## config.mk

```make
export PLATFORM = asap7
export DESIGN_NAME = ntt_cmd_sequencer
export DESIGN_NICKNAME = d
export VERILOG_FILES = /design/src/rtl/ntt_cmd_sequencer.sv
export SDC_FILE = /design/constraint.sdc
export NUM_CORES = 1
export LEC_CHECK = 0
export BUFFER_PORTS_ARGS = -buffer_cell BUFx4_ASAP7_75t_R
export CORE_UTILIZATION = 25
export CORNER = BC
export DETAILED_ROUTE_END_ITERATION = 10
export GPL_TIMING_DRIVEN = 0
export PLACE_DENSITY = 0.55
export RECOVER_POWER = 100
export SLEW_MARGIN = 20
export SYNTH_ARGS = -nofsm -noshare
export SYNTH_HDL_FRONTEND = slang
export SYNTH_SLANG_ARGS = --single-unit
```

## constraint.sdc

```tcl
# times in ps, capacitances in fF
create_clock -name clk -period 277 [get_ports clk]
set_input_delay 13.85 -clock clk [delete_from_list [all_inputs] [get_ports clk]]
set_output_delay 13.85 -clock clk [all_outputs]
set_load 1 [all_outputs]
```

## src/rtl/ntt_cmd_sequencer.sv

```systemverilog
// ntt_cmd_sequencer: turns queued commands into an NTT core op pulse, data beats and a post-command wait
// Ports:
//   clk, reset (async, active-low)
//   cmd_valid/cmd_ready handshake carrying cmd_op, cmd_len, cmd_hold, cmd_wait
//   s_valid/s_ready/s_data   input word stream, passed straight through to din0
//   op_code, din_valid, din0 drive the NTT core; ntt_done is its done level
//   busy, cmd_done (1-cycle pulse), all_done (ntt_done delayed by one cycle)
module ntt_cmd_sequencer #(
    parameter int DATA_W = 32,
    parameter int LEN_W  = 10,
    parameter int WAIT_W = 12
) (
    input  logic              clk,
    input  logic              reset,
    input  logic              cmd_valid,
    output logic              cmd_ready,
    input  logic [4:0]        cmd_op,
    input  logic [LEN_W-1:0]  cmd_len,
    input  logic              cmd_hold,
    input  logic [WAIT_W-1:0] cmd_wait,
    input  logic              s_valid,
    output logic              s_ready,
    input  logic [DATA_W-1:0] s_data,
    output logic [4:0]        op_code,
    output logic              din_valid,
    output logic [DATA_W-1:0] din0,
    input  logic              ntt_done,
    output logic              busy,
    output logic              cmd_done,
    output logic              all_done
);
    typedef enum logic [2:0] {IDLE, ISSUE, STREAM, GAP, WAIT} state_t;
    state_t            state;
    logic              hold;
    logic [LEN_W-1:0]  cnt;
    logic [WAIT_W-1:0] wcnt;
    logic [DATA_W-1:0] last;
    logic              beat;
    assign beat      = (state == STREAM) && (hold || s_valid);
    assign din_valid = ((state == ISSUE) && hold) || beat;
    // s_ready is high exactly in STREAM with hold=0; bubbles keep the last streamed word on din0
    assign din0      = s_ready ? (s_valid ? s_data : last) : '0;
    // cmd_done is registered, so it is set on the edge entering its final cycle:
    // GAP when no wait follows, otherwise the WAIT cycle whose counter reads 1
    always_ff @(posedge clk or negedge reset) begin
        if (!reset) begin
            state     <= IDLE;
            hold      <= 1'b0;
            cnt       <= '0;
            wcnt      <= '0;
            last      <= '0;
            cmd_ready <= 1'b0;
            s_ready   <= 1'b0;
            op_code   <= '0;
            busy      <= 1'b0;
            cmd_done  <= 1'b0;
            all_done  <= 1'b0;
        end else begin
            op_code  <= '0;
            cmd_done <= 1'b0;
            all_done <= ntt_done;
            case (state)
                IDLE: begin
                    if (cmd_valid && cmd_ready) begin
                        state     <= ISSUE;
                        op_code   <= cmd_op;
                        hold      <= cmd_hold;
                        cnt       <= cmd_len;
                        wcnt      <= cmd_wait;
                        last      <= '0;
                        busy      <= 1'b1;
                        cmd_ready <= 1'b0;
                    end else begin
                        cmd_ready <= 1'b1;
                    end
                end
                ISSUE: begin
                    state    <= (cnt != '0) ? STREAM : GAP;
                    s_ready  <= (cnt != '0) && !hold;
                    cmd_done <= (cnt == '0) && (wcnt == '0);
                end
                STREAM: begin
                    if (beat) begin
                        cnt <= cnt - LEN_W'(1);
                        if (!hold) last <= s_data;
                        if (cnt == LEN_W'(1)) begin
                            state    <= GAP;
                            s_ready  <= 1'b0;
                            cmd_done <= wcnt == '0;
                        end
                    end
                end
                GAP: begin
                    if (wcnt != '0) begin
                        state    <= WAIT;
                        cmd_done <= wcnt == WAIT_W'(1);
                    end else begin
                        state     <= IDLE;
                        busy      <= 1'b0;
                        cmd_ready <= 1'b1;
                    end
                end
                WAIT: begin
                    wcnt     <= wcnt - WAIT_W'(1);
                    cmd_done <= wcnt == WAIT_W'(2);
                    if (wcnt == WAIT_W'(1)) begin
                        state     <= IDLE;
                        busy      <= 1'b0;
                        cmd_ready <= 1'b1;
                    end
                end
                default: state <= IDLE;
            endcase
        end
    end
endmodule

```

## asap7_excerpts/config.mk

```make
# Some lines of asap7/config.mk
# A value set with ?= is a default, which the design's own settings replace.
export DONT_USE_CELLS          = *x1p*_ASAP7* *xp*_ASAP7*
export DONT_USE_CELLS          += SDF* ICG*
export PLACE_DENSITY ?= 0.60
export MIN_ROUTING_LAYER       ?= M2
export MIN_CLK_ROUTING_LAYER   ?= M4
export MAX_ROUTING_LAYER       ?= M7
```

## asap7_excerpts/tech.lef

```lef
# Some lines of asap7/lef/asap7_tech_1x_201209.lef
LAYER M2
  TYPE ROUTING ;
  DIRECTION HORIZONTAL ;
  WIDTH 0.018 ;
  PITCH 0.045 0.036 ;
END M2
LAYER M3
  TYPE ROUTING ;
  DIRECTION VERTICAL ;
  PITCH 0.036 ;
  WIDTH 0.018 ;
END M3
LAYER M4
  TYPE ROUTING ;
  DIRECTION HORIZONTAL ;
  PITCH 0.048 ;
  WIDTH 0.024 ;
END M4
LAYER M5
  TYPE ROUTING ;
  DIRECTION VERTICAL ;
  PITCH 0.048 ;
  WIDTH 0.024 ;
END M5
LAYER M6
  TYPE ROUTING ;
  DIRECTION HORIZONTAL ;
  PITCH 0.064 ;
  WIDTH 0.032 ;
END M6
LAYER M7
  TYPE ROUTING ;
  DIRECTION VERTICAL ;
  PITCH 0.064 ;
  WIDTH 0.032 ;
  TYPE ROUTING ;
  DIRECTION VERTICAL ;
END M7
# Some lines of asap7/lef/asap7sc7p5t_28_R_1x_220121a.lef
SITE asap7sc7p5t
  CLASS CORE ;
  SIZE 0.054 BY 0.270 ;
END asap7sc7p5t
```

## asap7_excerpts/setRC.tcl

```tcl
# Some lines of asap7/setRC.tcl
# Resistance in kohm and capacitance in fF, per um of wire. Final timing uses extracted values instead.
set_layer_rc -layer M2 -resistance 4.62311E-02 -capacitance 1.84542E-01
set_layer_rc -layer M3 -resistance 3.63251E-02 -capacitance 1.53955E-01
set_layer_rc -layer M4 -resistance 2.03083E-02 -capacitance 1.89434E-01
set_layer_rc -layer M5 -resistance 1.93005E-02 -capacitance 1.71593E-01
set_layer_rc -layer M6 -resistance 1.18619E-02 -capacitance 1.76146E-01
set_layer_rc -layer M7 -resistance 1.25311E-02 -capacitance 1.47030E-01
set_wire_rc -signal -resistance 3.23151E-02 -capacitance 1.73323E-01
set_wire_rc -clock -resistance 5.13971E-02 -capacitance 1.44549E-01
```

## asap7_excerpts/cells.lib

```liberty
/* Parts of the Liberty data used for synthesis and timing (excerpt, values as in the source). It
   holds, for a selection of cell families, the type with the most total area after synthesis (run
   1). It also covers part of the worst setup path after synthesis (run 1). Delay tables are given
   for some arcs of that path. Further tables are examples, with their first few index points only.
   Units and nominal conditions, the same in each file, are given once. Other cells, attributes and
   tables are omitted. */
/* asap7/lib/NLDM/asap7sc7p5t_INVBUF_RVT_FF_nldm_220122.lib.gz */
library (asap7sc7p5t_INVBUF_RVT_FF_nldm_211120) {
  delay_model : table_lookup;
  capacitive_load_unit (1,ff);
  leakage_power_unit : "1pW";
  time_unit : "1ps";
  voltage_unit : "1V";
  nom_temperature : 0;
  nom_voltage : 0.77;
  operating_conditions (PVT_0P77V_0C) {
    process : 1;
    temperature : 0;
    voltage : 0.77;
  }
  lu_table_template (delay_template_7x7_x1) {
    variable_1 : input_net_transition;
    variable_2 : total_output_net_capacitance;
  }
  cell (BUFx4f_ASAP7_75t_R) {
    area : 0.11664;
    pin (Y) {
      direction : output;
      function : "A";
      timing () {
        related_pin : "A";
        timing_sense : positive_unate;
        timing_type : combinational;
        cell_fall (delay_template_7x7_x1) {
          index_1 ("5, 10, 20, 40, 80, 160, 320");
          index_2 ("2.88, 5.76, 11.52, 23.04, 46.08, 92.16, 184.32");
          values ( \
            "12.8191, 15.0062, 18.7808, 25.7411, 39.3084, 66.2967, 120.204", \
            "14.5053, 16.6978, 20.4654, 27.4395, 41.0018, 67.9863, 121.897", \
            "17.5658, 19.7144, 23.497, 30.4303, 44.0261, 70.997, 124.906", \
            "22.1217, 24.4244, 28.3201, 35.3996, 48.9658, 75.9369, 129.852", \
            "28.497, 30.9928, 35.071, 42.2038, 55.8164, 82.6524, 136.587", \
            "37.385, 40.1285, 44.4614, 51.7337, 65.3104, 92.2917, 146.166", \
            "50.1911, 53.2921, 58.1079, 65.806, 79.5884, 106.472, 160.174" \
          );
        }
      }
    }
    pin (A) {
      direction : input;
      capacitance : 1.08995;
    }
  }
}
/* asap7/lib/NLDM/asap7sc7p5t_OA_RVT_FF_nldm_211120.lib.gz */
library (asap7sc7p5t_OA_RVT_FF_nldm_211120) {
  cell (OA211x2_ASAP7_75t_R) {
    area : 0.11664;
    leakage_power () {
      value : 109.87;
    }
    pin (Y) {
      direction : output;
      function : "(A1 * B * C) + (A2 * B * C)";
    }
    pin (A1) {
      direction : input;
      capacitance : 0.541166;
    }
    pin (A2) {
      direction : input;
      capacitance : 0.570419;
    }
    pin (B) {
      direction : input;
      capacitance : 0.437017;
    }
    pin (C) {
      direction : input;
      capacitance : 0.447261;
    }
  }
}
/* asap7/lib/NLDM/asap7sc7p5t_SIMPLE_RVT_FF_nldm_211120.lib.gz */
library (asap7sc7p5t_SIMPLE_RVT_FF_nldm_250407) {
  lu_table_template (delay_template_7x7) {
    variable_1 : input_net_transition;
    variable_2 : total_output_net_capacitance;
  }
  power_lut_template (power_template_7x7) {
    variable_1 : input_transition_time;
    variable_2 : total_output_net_capacitance;
  }
  cell (AND3x1_ASAP7_75t_R) {
    area : 0.08748;
    cell_leakage_power : 64.4823;
    leakage_power () {
      value : 64.4823;
    }
    pin (Y) {
      direction : output;
      function : "(A * B * C)";
      internal_power () {
        related_pin : "C";
        rise_power (power_template_7x7) {
          index_1 ("5, 10");
          index_2 ("0.72, 1.44, 2.88");
          values ( \
            "0.362125, 0.371959, 0.383826", \
            "0.351447, 0.361175, 0.373079" \
          );
        }
      }
    }
    pin (A) {
      direction : input;
      capacitance : 0.653322;
    }
    pin (B) {
      direction : input;
      capacitance : 0.612447;
    }
    pin (C) {
      direction : input;
      capacitance : 0.645417;
    }
  }
  cell (NAND3x1_ASAP7_75t_R) {
    area : 0.16038;
    pin (Y) {
      direction : output;
      function : "(!A) + (!B) + (!C)";
      timing () {
        related_pin : "B";
        timing_sense : negative_unate;
        timing_type : combinational;
        cell_rise (delay_template_7x7) {
          index_1 ("5, 10, 20, 40, 80, 160, 320");
          index_2 ("0.72, 1.44, 2.88, 5.76, 11.52, 23.04, 46.08");
          values ( \
            "9.29711, 11.3301, 15.2673, 22.9821, 38.251, 68.6799, 129.47", \
            "10.8462, 12.8956, 16.8746, 24.6439, 39.953, 70.4034, 131.218", \
            "13.9325, 16.2046, 20.2144, 28.0145, 43.3992, 73.892, 134.72", \
            "18.5257, 21.4435, 26.4983, 34.9429, 50.3349, 80.8865, 141.761", \
            "25.4199, 29.159, 35.8244, 46.7316, 64.3232, 94.9931, 155.924", \
            "36.1234, 40.9878, 49.5205, 63.8325, 86.8604, 122.878, 184.334", \
            "53.5015, 59.7318, 70.8707, 89.6296, 119.432, 167.035, 240.148" \
          );
        }
      }
    }
    pin (A) {
      direction : input;
      capacitance : 1.42068;
    }
    pin (B) {
      direction : input;
      capacitance : 1.38196;
    }
    pin (C) {
      direction : input;
      capacitance : 1.33341;
    }
  }
}
/* asap7/lib/NLDM/asap7sc7p5t_SEQ_RVT_FF_nldm_220123.lib */
library (asap7sc7p5t_SEQ_RVT_FF_nldm_220123) {
  lu_table_template (delay_template_7x7) {
    variable_1 : input_net_transition;
    variable_2 : total_output_net_capacitance;
  }
  power_lut_template (passive_power_template_7x1) {
    variable_1 : input_transition_time;
  }
  cell (DFFASRHQNx1_ASAP7_75t_R) {
    area : 0.37908;
    leakage_power () {
      value : 190.671;
    }
    pin (QN) {
      direction : output;
      function : "IQN";
      timing () {
        related_pin : "CLK";
        timing_sense : non_unate;
        timing_type : rising_edge;
        cell_fall (delay_template_7x7) {
          index_1 ("5, 10, 20, 40, 80, 160, 320");
          index_2 ("0.72, 1.44, 2.88, 5.76, 11.52, 23.04, 46.08");
          values ( \
            "36.5224, 40.4407, 46.7566, 56.3899, 71.9257, 99.6584, 153.253", \
            "38.0546, 41.9779, 48.2945, 57.9249, 73.4601, 101.169, 154.744", \
            "40.8568, 44.7739, 51.0991, 60.73, 76.2625, 103.966, 157.508", \
            "45.0069, 48.9207, 55.2367, 64.8754, 80.4174, 108.155, 161.747", \
            "50.5199, 54.4289, 60.7485, 70.3828, 85.9414, 113.695, 167.257", \
            "57.7569, 61.6462, 67.9493, 77.5765, 93.1119, 120.851, 174.49", \
            "66.8251, 70.6945, 76.9778, 86.5942, 102.135, 129.85, 183.41" \
          );
        }
      }
    }
    pin (CLK) {
      direction : input;
      capacitance : 0.503152;
      internal_power () {
        when : "(!D * !RESETN * !SETN * !QN)";
        rise_power (passive_power_template_7x1) {
          index_1 ("5, 10");
          values ( \
            "0.3345, 0.32966" \
          );
        }
      }
    }
    pin (D) {
      direction : input;
      capacitance : 0.623429;
    }
    pin (RESETN) {
      direction : input;
      capacitance : 0.802909;
    }
    pin (SETN) {
      direction : input;
      capacitance : 1.16446;
    }
    ff (IQN,IQNN) {
      clear : "!SETN";
      clocked_on : "CLK";
      next_state : "!D";
      preset : "!RESETN";
    }
  }
}
```

# Use of the excerpt's cells after synthesis (run 1)
[synth_cells_by_type]
columns = ["cell_type", "n", "area_um2"]
rows = [
  ["DFFASRHQNx1", 68, 25.777],
  ["AND3x1", 47, 4.112],
  ["OA211x2", 35, 4.082],
  ["NAND3x1", 1, 0.160],
  ["BUFx4f", 1, 0.117],
  ["types not in the excerpt (28)", 304, 26.506],
  ["total", 456, 60.755],
]

# Cell delays on the worst setup path before layout (run 1)
# Ideal clock, no wire load.
[synth_launch]
path_type = "register -> register"
launch_clk_at_ps = 0.0
[synth_path_arcs]
columns = ["cell_type", "pins", "edges", "in_slew_ps", "load_fF", "arc_delay_ps"]
rows = [
  ["DFFASRHQNx1", "CLK->QN", "rise->fall", 0.0, 1.77, 40.4],
  ["BUFx4f", "A->Y", "fall->fall", 20.9, 7.02, 20.7],
  ["NAND3x1", "B->Y", "fall->rise", 12.4, 2.50, 16.6],
  ["AOI21x1", "B->Y", "rise->fall", 25.1, 4.73, 18.4],
  ["AOI211x1", "B->Y", "fall->rise", 27.4, 5.29, 32.1],
  ["BUFx6f", "A->Y", "rise->rise", 53.5, 6.45, 22.4],
  ["AND3x1", "C->Y", "rise->rise", 11.2, 0.63, 17.6],
  ["AO21x2", "B->Y", "rise->rise", 8.9, 0.62, 11.8],
]
[synth_path_end]
arrival_ps = 180.0
required_time_ps = 262.3
path_slack_ps = 82.3

==> impl_results.md, run 1 <==
* Status: completed
* Share of layout cells above drive strength 1 at 44.62%
* Final worst slack at 33.32 ps
* Die width at 17.59 um
* Critical path launch point type: flip-flop
* Worst-skew pair later-pin latency at 47 ps
* Core area at 239.3 um^2
* Reg2reg start: state[1]
* Area occupied by multi-input gates at 28.80 um^2
* Initial DRC count at 76
* Mapped Cells at 456
* CTS sink cnt at 68
* Delay-heaviest family, CP: simple AND/OR/NAND/NOR gates
* First-pass GRT wire length at 2.449 mm
* Hold path depth at 5
* Largest net degree at the start of global routing at 69
* RSZ-0062 raised after global routing: false
* Fill count at 1179
* Internal power at 1396 uW
* Fmax at 4104 MHz
* Min-delay src: cmd_wait[1]
* Hold Violations, Final at 0
* M4 WL at 135 um
* Skew final at 2.988 ps
* Max Slew Vio Count at 0
* First-pass DRT Iterations at 4
* Via-per-instance ratio at 6.256
* PD cells at 28200 nW/um^2
* Period utilization at 87.97%
* Slew headroom at 21.75%
* DRC viols at 0
* Setup bufs post-CTS at 0
* Max clock buf depth at 2
* Commonest non-fill, non-tap cells in the layout: 115 x BUFx4, 100 x BUFx2, 70 x INVx1
* DR WL/cell at 1.878 um
* Netlist cell types at 33
* Slowest-stage cell, CP: DFFASRHQNx1
* M3 WL at 741 um
* H-tree Lvls at 3
* Fin crit period at 243.7 ps
* Post-DP HPWL at 1.170 mm
* Avg Cell Area, Syn at 0.1332 um^2
* Peak VDD IR at 5.178 mV
* Die area at 309.4 um^2
* Crit Path Max Fanout at 10
* Final Net Count at 775
* FF-to-FF End: last[16]
* IO buf count at 107
* Setup TNS Final at 0 ps
* FF+latch area at 25.78 um^2
* Pre-CTS setup slack at 60.66 ps
* Routability cong. at 0.5371
* CP most frequent cell: AND2x2
* Clk slew on worst S/H paths at 18 ps
* Diode count at 0
* Setup-failing EPs final at 0
* Rows at 57
* Grt ovf at 0
* Area Growth Syn to Fin at 38.78%
* Leakage at 0.04365 uW
* Sequential Power Share at 31.0%
* CP required at 263 ps
* CTS tree: done
* R2r setup slk at 48 ps
* Maxcap violations at 0
* Clock Power Share at 12.8%
* CTS buffer count at 9
* Gr usage total at 6.147%
* Ports at 108
* Cell breakdown of the critical path: BUFx2 > AND2x2 > AND2x2 > OR2x2 > AO32x1 > BUFx4
* Ys Warns at 1
* Critical path class: flip-flop to primary output
* Worst-Margin Slew at 250.4 ps
* Final WL at 1.557 mm
* CP bufs+invs at 2
* Reg2reg path depth at 7
* CP Capture Type: primary output
* DR vias at 5186
* Clk root buf: BUFx4
* Critical path arrival at 230 ps
* Leading cell type in the layout, fill and taps excluded: BUFx4
* Comb pwr share at 56.2%
* Sw frac at 41.26%
* Register area share after synthesis at 42.43%
* CP max stage delay at 40 ps
* Initial core utilization at 25.38%
* Post-synthesis instance area at 60.76 um^2
* Switching power at 981.1 uW
* Worst Hold Class: input pin to flip-flop
* Hold Path End: wcnt[1]
* M2 Wirelength at 630 um
* #FFs+latches synth at 68
* Vias in the first global route at 4988
* Die height at 17.59 um
* Detail Route Antenna Nets at 0
## routing by layer
metal	part of all wire (%)	global-route usage, %	vias to the layer above
M6	0	0	0
M7	0	0	-
M3	48	12.26	278
M4	8.7	1.783	55
M1	-	-	2017
M2	40	14.22	2836
M5	3.1	1.779	0
## tightest hold or removal path: cells and delay by family
| kind | cells | cell delay, ps |
|---|---|---|
| buffers and inverters | 3 | 32 |
| AO/OA/AOI/OAI | 2 | 18 |
## layout make-up
cell class / count / area share [%]
plain buffers: 33 / 2.974
clock buffers: 12 / 1.919
clock inverters: 4 / 0.3977
inverters: 70 / 3.631
multi-input cells: 284 / 34.15
flip-flops and latches: 68 / 30.57
well taps: 114 / 3.943
tie cells: 68 / 3.528
repair buffers: 176 / 18.88
## state kept, by name, summed over array words and instances, names as in the netlist
name and flops:
all_done 1, busy 1, cmd_done 1, cmd_ready 1, cnt 10, hold 1
last 32, op_code 5, s_ready 1, state 3, wcnt 12
## timing repair
| item | in CTS | in global routing |
|---|---|---|
| setup endpoints to repair | 0 | 0 |
| endpoints found under the hold margin | 104 | 4 |
| gates resized for setup | 0 | 0 |
| hold buffers | 67 | 2 |
## cells in the mapped netlist
master / count / share of area, %
AND2x2: 10 / 1.4
AND2x4: 2 / 0.48
AND3x1: 47 / 6.8
AND4x1: 11 / 1.8
AND5x1: 2 / 0.38
AO21x1: 26 / 3.7
AO21x2: 31 / 5.2
AO221x1: 3 / 0.72
AO22x1: 10 / 2.2
AO32x1: 6 / 1.2
AOI211x1: 1 / 0.29
AOI21x1: 9 / 1.7
AOI22x1: 5 / 1.2
BUFx2: 22 / 2.6
BUFx3: 4 / 0.58
BUFx4f: 1 / 0.19
BUFx6f: 6 / 1.4
DFFASRHQNx1: 68 / 42
INVx1: 69 / 5.0
INVx2: 1 / 0.096
NAND2x1: 44 / 6.3
NAND3x1: 1 / 0.26
NOR2x1: 4 / 0.58
NOR3x1: 1 / 0.26
OA211x2: 35 / 6.7
OA21x2: 10 / 1.7
OA22x2: 1 / 0.24
OAI21x1: 6 / 1.2
OAI22x1: 5 / 1.2
OR2x2: 5 / 0.72
OR3x1: 8 / 1.2
OR4x1: 1 / 0.17
TIEHIx1: 1 / 0.072
## metrics by stage
step	area, um^2	total power, uW	util (%)	hold slack, ps	cells
floorplan	63.69	1828	-	-3.054	523
global placement	77.93	2102	32.56	20.31	744
detailed placement	77.93	2115	32.56	20.31	744
CTS	84.77	2442	35.42	0.3560	827
global route	84.32	2469	35.23	0.6523	829
finish	84.32	2377	35.23	3.317	829
## how the worst max path moves through the flow
stage / from / end / slack, ps / depth (start not counted)
global route: state[2] / din_valid / 24 / 6
CTS: state[2] / din_valid / 52 / 6
detailed placement: state[1] / last[18] / 61 / 7
floorplan: state[1] / last[12] / 82 / 7
global placement: state[1] / last[17] / 63 / 7
finish: state[2] / din_valid / 33 / 6
## power by group through the flow
stage,logic (uW),registers (uW),clock network [uW]
after global routing,1400,749,321
after detailed placement,1370,748,0
after CTS,1390,739,311
final,1340,737,305
after floorplan,1100,732,0
after global placement,1360,746,0
## cell families after synthesis
group	after synthesis	synth area share, %
other cells	1	0.07199
flops	68	42.43
compound gates	148	27.19
buf+inv	103	9.911
simple gates	136	20.40
Note: power is estimated with default switching activity, not from simulation.
==> run 2, diff against run 1 <==
- ABC_CLOCK_PERIOD_IN_PS: not set -> 277
- HOLD_SLACK_MARGIN: not set -> 2.0
- SETUP_SLACK_MARGIN: not set -> 50.0
==> run 2 against run 1 <==
  * Combinational power up 3%
  * Core utilization up 0.60 points
  * Sequential power about the same
  * Critical path depth up 2
  * Wire length up 1.2%
  * Critical path type is now flip-flop to flip-flop
  * Highest routed layer unchanged
==> impl_results.md, run 2 (synthesis gave the netlist of run 1 again) <==
* Status: completed
* Die width at 17.59 um (unchanged)
* RSZ-0062 raised after global routing: false
* Pre-CTS setup slack at 60.66 ps (unchanged)
* Hold Violations, Final at 0 (unchanged)
* M2 Wirelength at 621 um (-1.4%)
* Clock Power Share at 12.6% (-0.2 points)
* Initial core utilization at 25.38% (unchanged)
* CP required at 312 ps (+48 ps)
* Crit Path Max Fanout at 10 (unchanged)
* Diode count at 0 (unchanged)
* Setup-failing EPs final at 0 (unchanged)
* Final Net Count at 793 (+2.3%)
* Final worst slack at 49.83 ps (+16.51 ps)
* CTS tree: done
* DR vias at 5282 (+1.9%)
* Largest registers: last: 32 flops, wcnt: 12 flops, cnt: 10 flops
* Area occupied by multi-input gates at 28.80 um^2 (unchanged)
* Largest register by flop count: last
* Critical path launch point type: flip-flop
* M3 WL at 753 um (+1.6%)
* Fmax at 4402 MHz (+7.3%)
* Worst-skew pair later-pin latency at 48 ps (about the same)
* Period utilization at 82.01% (-6.0 points)
* Resized cells post-CTS at 0 (unchanged)
* First-pass GRT wire length at 2.464 mm (+0.61%)
* CTS buffer count at 9 (unchanged)
* Comb pwr share at 57.0% (+0.8 points)
* Detail Route Antenna Nets at 0 (unchanged)
* Largest net degree at the start of global routing at 64 (-7.2%)
* IO buf count at 107 (unchanged)
* Final WL at 1.576 mm (+1.2%)
* Setup TNS Final at 0 ps (unchanged)
* Sw frac at 40.90% (-0.37 points)
* Leading cell type in the layout, fill and taps excluded: BUFx4
* Fin crit period at 227.2 ps (-16.51 ps)
* First-pass DRT Iterations at 5 (+1)
* Peak VDD IR at 5.095 mV (-1.6%)
* Critical path class: flip-flop to flip-flop
* Share of layout cells above drive strength 1 at 45.98% (+1.4 points)
* Sequential Power Share at 30.4% (-0.6 points)
* Leakage at 0.04490 uW (+2.8%)
* Commonest non-fill, non-tap cells in the layout: 115 x BUFx4, 110 x BUFx2, 70 x INVx1
* Worst Hold Class: input pin to flip-flop
* Max Slew Vio Count at 0 (unchanged)
* Slew headroom at 27.82% (+6.1 points)
* Max clock buf depth at 2 (unchanged)
* Critical path arrival at 262 ps (+32 ps)
* Rows at 57 (unchanged)
* Routability cong. at 0.5371 (unchanged)
* Clk root buf: BUFx4
* Internal power at 1433 uW (+2.6%)
* Clk slew on worst S/H paths at 18 ps (about the same)
* DRC viols at 0 (unchanged)
* Initial DRC count at 93 (+22%)
* Core area at 239.3 um^2 (unchanged)
* DR WL/cell at 1.861 um (-0.93%)
* Maxcap violations at 0 (unchanged)
* Fill count at 1190 (+0.93%)
* CP Capture Type: flip-flop
* Die height at 17.59 um (unchanged)
* FF+latch area at 25.78 um^2 (unchanged)
* Max reg flops at 32 (unchanged)
* Grt ovf at 0 (unchanged)
* Switching power at 991.5 uW (+1.1%)
* Ports at 108 (unchanged)
* Vias in the first global route at 5008 (+0.40%)
* Final Core Density at 35.82% (+0.60 points)
* Gr usage total at 6.183% (+0.036 points)
* H-tree Lvls at 3 (unchanged)
* PD cells at 28280 nW/um^2 (+0.28%)
* Area Growth Syn to Fin at 41.13%
* Worst-Margin Slew at 231.0 ps (-19.40 ps)
* Post-DP HPWL at 1.170 mm (unchanged)
* Via-per-instance ratio at 6.236 (-0.31%)
* Die area at 309.4 um^2 (unchanged)
* CTS sink cnt at 68 (unchanged)
* Skew final at 3.011 ps (+0.02355 ps)
* M4 WL at 150 um (+11%)
## run 2: changes by cell type in the layout (fill, tap and decap cells not counted)
cell / delta
BUFx3: +8
BUFx2: +10
## run 2: area by class of cell
cell class / count / share of cell area [%]
Clock inverter: 4 / 0.3911
Sequential cell: 68 / 30.06
Multi-Input combinational cell: 284 / 33.58
Inverter: 70 / 3.571
Clock buffer: 12 / 1.887
Timing Repair Buffer: 194 / 20.25
Tap cell: 114 / 3.877
Buffer: 33 / 2.908
Tie cell: 68 / 3.469
## run 2: final timing paths
check / end / cells past startpoint / from / slack [ps]
hold reg to reg: cnt[6] / 1 / cnt[6] / 39
hold / removal: wcnt[5] / 5 / cmd_wait[5] / 5
setup reg to reg: last[18] / 8 / state[1] / 50
max in group asynchronous: wcnt[8] / 4 / reset / 176
setup / recovery: last[18] / 8 / state[1] / 50
min in group asynchronous: wcnt[4] / 3 / reset / 30
## run 2: repair_timing
item                                   CTS  global route
hold buffers                            70             6
setup buffers                            0            11
setup endpoints to repair                0             2
endpoints found under the hold margin  126             6
## run 2: metal layers
metal | GRT usage (%) | share of wire (%) | vias up
M2 | 14.28 | 39 | 2870
M3 | 12.37 | 48 | 305
M6 | 0 | 0 | 0
M1 | - | - | 2053
M5 | 1.779 | 3.2 | 0
M7 | 0 | 0 | -
M4 | 1.771 | 9.5 | 54
## run 2: metrics by stage
step	hold slack, ps	total power (uW)	cells	area, um^2
6_report	4.685	2424	847	85.75
5_1_grt	2.107	2517	847	85.75
3_5_place_dp	20.31	2115	744	77.93
4_1_cts	2.200	2443	830	84.99
3_3_place_gp	20.31	2102	744	77.93
2_1_floorplan	-3.054	1828	523	63.69
## run 2: critical path, stage by stage (launching register included)
cell and delay [ps]:
DFFASRHQNx1 44, BUFx2 27, NAND3x1 22, AOI21x1 21, AOI211x1 14, BUFx2 21, BUFx2 26, AND3x1 21
AO21x2 13
## run 2: power by group through the flow
stage | registers (uW) | logic [uW] | clock network [uW]
after floorplan | 732 | 1100 | 0
after global placement | 746 | 1360 | 0
after detailed placement | 748 | 1370 | 0
after CTS | 739 | 1390 | 311
after global routing | 749 | 1450 | 321
final | 737 | 1380 | 305
==> run 3, diff against run 2 <==
- ABC_CLOCK_PERIOD_IN_PS: 277 -> 210
- clock period: 277 -> 210 ps (I/O delays scaled with it)
==> run 3 against run 2 <==
  * Sequential share of layout area fell by 3.5 points
  * Die area is the same
  * Global-route usage grew 0.60 points
  * Cell count grew 10%
  * Core utilization rose by 4.7 points
  * Non-clock buffer count grew 85
  * Cell area increased by 13%
  * Via count up 8.6%
  * Wire length rose by 8.3%
  * Clock power increased by 18%
  * Critical path depth decreased by 2
  * Sequential cell count unchanged
==> impl_results.md, run 3 (synthesis gave the netlist of run 1 again) <==
* Crit Path Max Fanout at 7 (-3)
* First-pass GRT wire length at 2.702 mm (+9.7%)
* Initial DRC count at 103 (+11%)
* CP bufs+invs at 3 (unchanged)
* Initial core utilization at 25.38% (unchanged)
* Die height at 17.59 um (unchanged)
* Area Growth Syn to Fin at 59.80%
* CP required at 200 ps (-112 ps)
* CP Capture Type: primary output
* Placed cell areas at 78.51 um^2 (+0.75%)
* DRC viols at 0 (unchanged)
* Reg2reg start: state[2]
* Slowest-stage cell, CP: DFFASRHQNx1
* CP most frequent cell: BUFx4f
* Ports at 108 (unchanged)
* Fmax at 4789 MHz
* Setup-failing EPs final at 0 (unchanged)
* Launch point of the critical path: state[2]
* H-tree Lvls at 3 (unchanged)
* Largest register by flop count: last
* First-pass DRT Iterations at 3 (-2)
* Delay-heaviest family, CP: buffers and inverters
* Diode count at 0 (unchanged)
* Post-route cell area at 97.09 um^2 (+13%)
* Routability cong. at 0.5307 (-1.2%)
* Status: completed
* Reg2reg path depth at 10 (+2)
* Post-DP HPWL at 1.149 mm (-1.7%)
* Period utilization at 99.44%
* Setup TNS Final at 0 ps (unchanged)
* Clk slew on worst S/H paths at 19 ps (about the same)
* Worst-Margin Slew at 209.1 ps (-21.86 ps)
* Clock Power Share at 9.4% (-3.2 points)
* Leading cell type in the layout, fill and taps excluded: BUFx2
* CTS tree: done
* FF-to-FF End: wcnt[6]
* Placed Cells at 744 (unchanged)
* Max clock buf depth at 2 (unchanged)
* Clk root buf: BUFx4
* CTS buffer count at 9 (unchanged)
* Leakage at 0.05610 uW (+25%)
* Fill count at 1166 (-2.0%)
* Crit path to: din_valid
* Core area at 239.3 um^2 (unchanged)
* Internal power at 2343 uW (+63%)
* Critical path arrival at 198 ps (-63 ps)
* Share of layout cells above drive strength 1 at 53.06% (+7.1 points)
* Rows at 57 (unchanged)
* Worst-skew pair later-pin latency at 49 ps (about the same)
* Sequential Power Share at 25.2% (-5.2 points)
* RSZ-0062 raised after global routing: true
* Gr usage total at 6.781% (+0.60 points)
* Detail Route Antenna Nets at 0 (unchanged)
* Die width at 17.59 um (unchanged)
* CTS sink cnt at 68 (unchanged)
* DR WL/cell at 1.832 um (-1.6%)
* Skew final at 3.205 ps (+0.1941 ps)
* Final Net Count at 878 (+11%)
* Final WL at 1.707 mm (+8.3%)
* CP max stage delay at 44 ps (about the same)
* Critical path launch point type: flip-flop
* PD cells at 39510 nW/um^2 (+40%)
* Grt ovf at 0 (unchanged)
* WHS at 3.073 ps (-1.613 ps)
* Sw frac at 38.93% (-2.0 points)
* Die area at 309.4 um^2 (unchanged)
* Hold Violations, Final at 0 (unchanged)
* DR vias at 5736 (+8.6%)
* Critical path class: flip-flop to primary output
* Maxcap violations at 0 (unchanged)
* Peak VDD IR at 9.473 mV (+86%)
* Commonest non-fill, non-tap cells in the layout: 144 x BUFx2, 81 x BUFx4, 68 x INVx1, 68 x DFFASRHQNx1, 68 x TIEHIx1
* Max Slew Vio Count at 0 (unchanged)
* IO buf count at 107 (unchanged)
* R2r setup slk at 2 ps (-48 ps)
* Switching power at 1493 uW (+51%)
* CP Depth at 6 (-2)
* Comb pwr share at 65.4% (+8.4 points)
* Post-route insts no fill at 932 (+10%)
* Worst Hold Class: input pin to flip-flop
* Vias in the first global route at 5551 (+11%)
* Cell breakdown of the critical path: BUFx6f > BUFx4f > AND3x1 > OR2x2 > AO32x1 > BUFx4f
* Via-per-instance ratio at 6.155 (-1.3%)
* Largest net degree at the start of global routing at 53 (-17%)
* Fin crit period at 208.8 ps
* Largest registers: last: 32 flops, wcnt: 12 flops, cnt: 10 flops
* Max reg flops at 32 (unchanged)
* Slew headroom at 34.65% (+6.8 points)
[run 3: final cells by class]
class / count / area (um^2) / area share [%]
Multi-Input combinational cell: 284 / 29.63 / 30.52
Inverter: 70 / 3.091 / 3.184
Timing Repair Buffer: 279 / 26.43 / 27.23
Clock inverter: 6 / 0.7582 / 0.7809
Tap cell: 114 / 3.324 / 3.424
Buffer: 33 / 3.951 / 4.070
Clock buffer: 10 / 1.152 / 1.186
Tie cell: 68 / 2.974 / 3.064
Sequential cell: 68 / 25.78 / 26.55
[run 3: per-stage QoR]
stage                     power, uW  setup WS (ps)  util [%]
after global routing           3979         -7.442     40.56
final                          3836          1.179     40.56
after detailed placement       2825       0.002651     32.80
after floorplan                2448          21.86         -
after global placement         2813          2.348     32.80
after CTS                      3783          1.186     40.10
[run 3: layer usage]
| layer | vias up | track usage, % | routed length, um | share of wire (%) |
|---|---|---|---|---|
| M6 | 0 | 0 | 0 | 0 |
| M2 | 3121 | 15.36 | 646 | 38 |
| M5 | 0 | 1.912 | 57 | 3.3 |
| M4 | 61 | 1.873 | 164 | 9.6 |
| M7 | - | 0 | 0 | 0 |
| M1 | 2221 | - | - | - |
| M3 | 333 | 13.91 | 839 | 49 |
[run 3: power groups by stage]
stage	Combinational, uW	Clock, uW	Sequential, uW
detailed placement	1840	0	988
CTS	2450	368	969
finish	2510	360	968
global route	2610	385	983
floorplan	1480	0	966
global placement	1830	0	985
[run 3: how the worst min path moves through the flow]
| stage | start | endpoint | slack [ps] | cells past startpoint |
|---|---|---|---|---|
| after floorplan | reset | all_done | -6 | 0 |
| after global routing | cmd_wait[2] | wcnt[2] | 2 | 5 |
| after CTS | s_data[10] | last[10] | 2 | 4 |
| after global placement | ntt_done | all_done | 17 | 1 |
| final | cmd_len[9] | cnt[9] | 3 | 5 |
| after detailed placement | ntt_done | all_done | 17 | 1 |
[run 3: what timing repair did]
item                                   in CTS  in global routing
setup buffers                              41                  6
cloned                                      8                  1
pin swaps                                  45                 14
gates resized for setup                   118                 17
setup endpoints to repair                  99                100
hold buffers                              105                 11
endpoints found under the hold margin     127                 11
[run 3: tightest hold or removal path, cell delays in order]
cell and delay (ps):
BUFx2 10, BUFx4 17, INVx1 5, AO32x1 16, AOI22x1 7
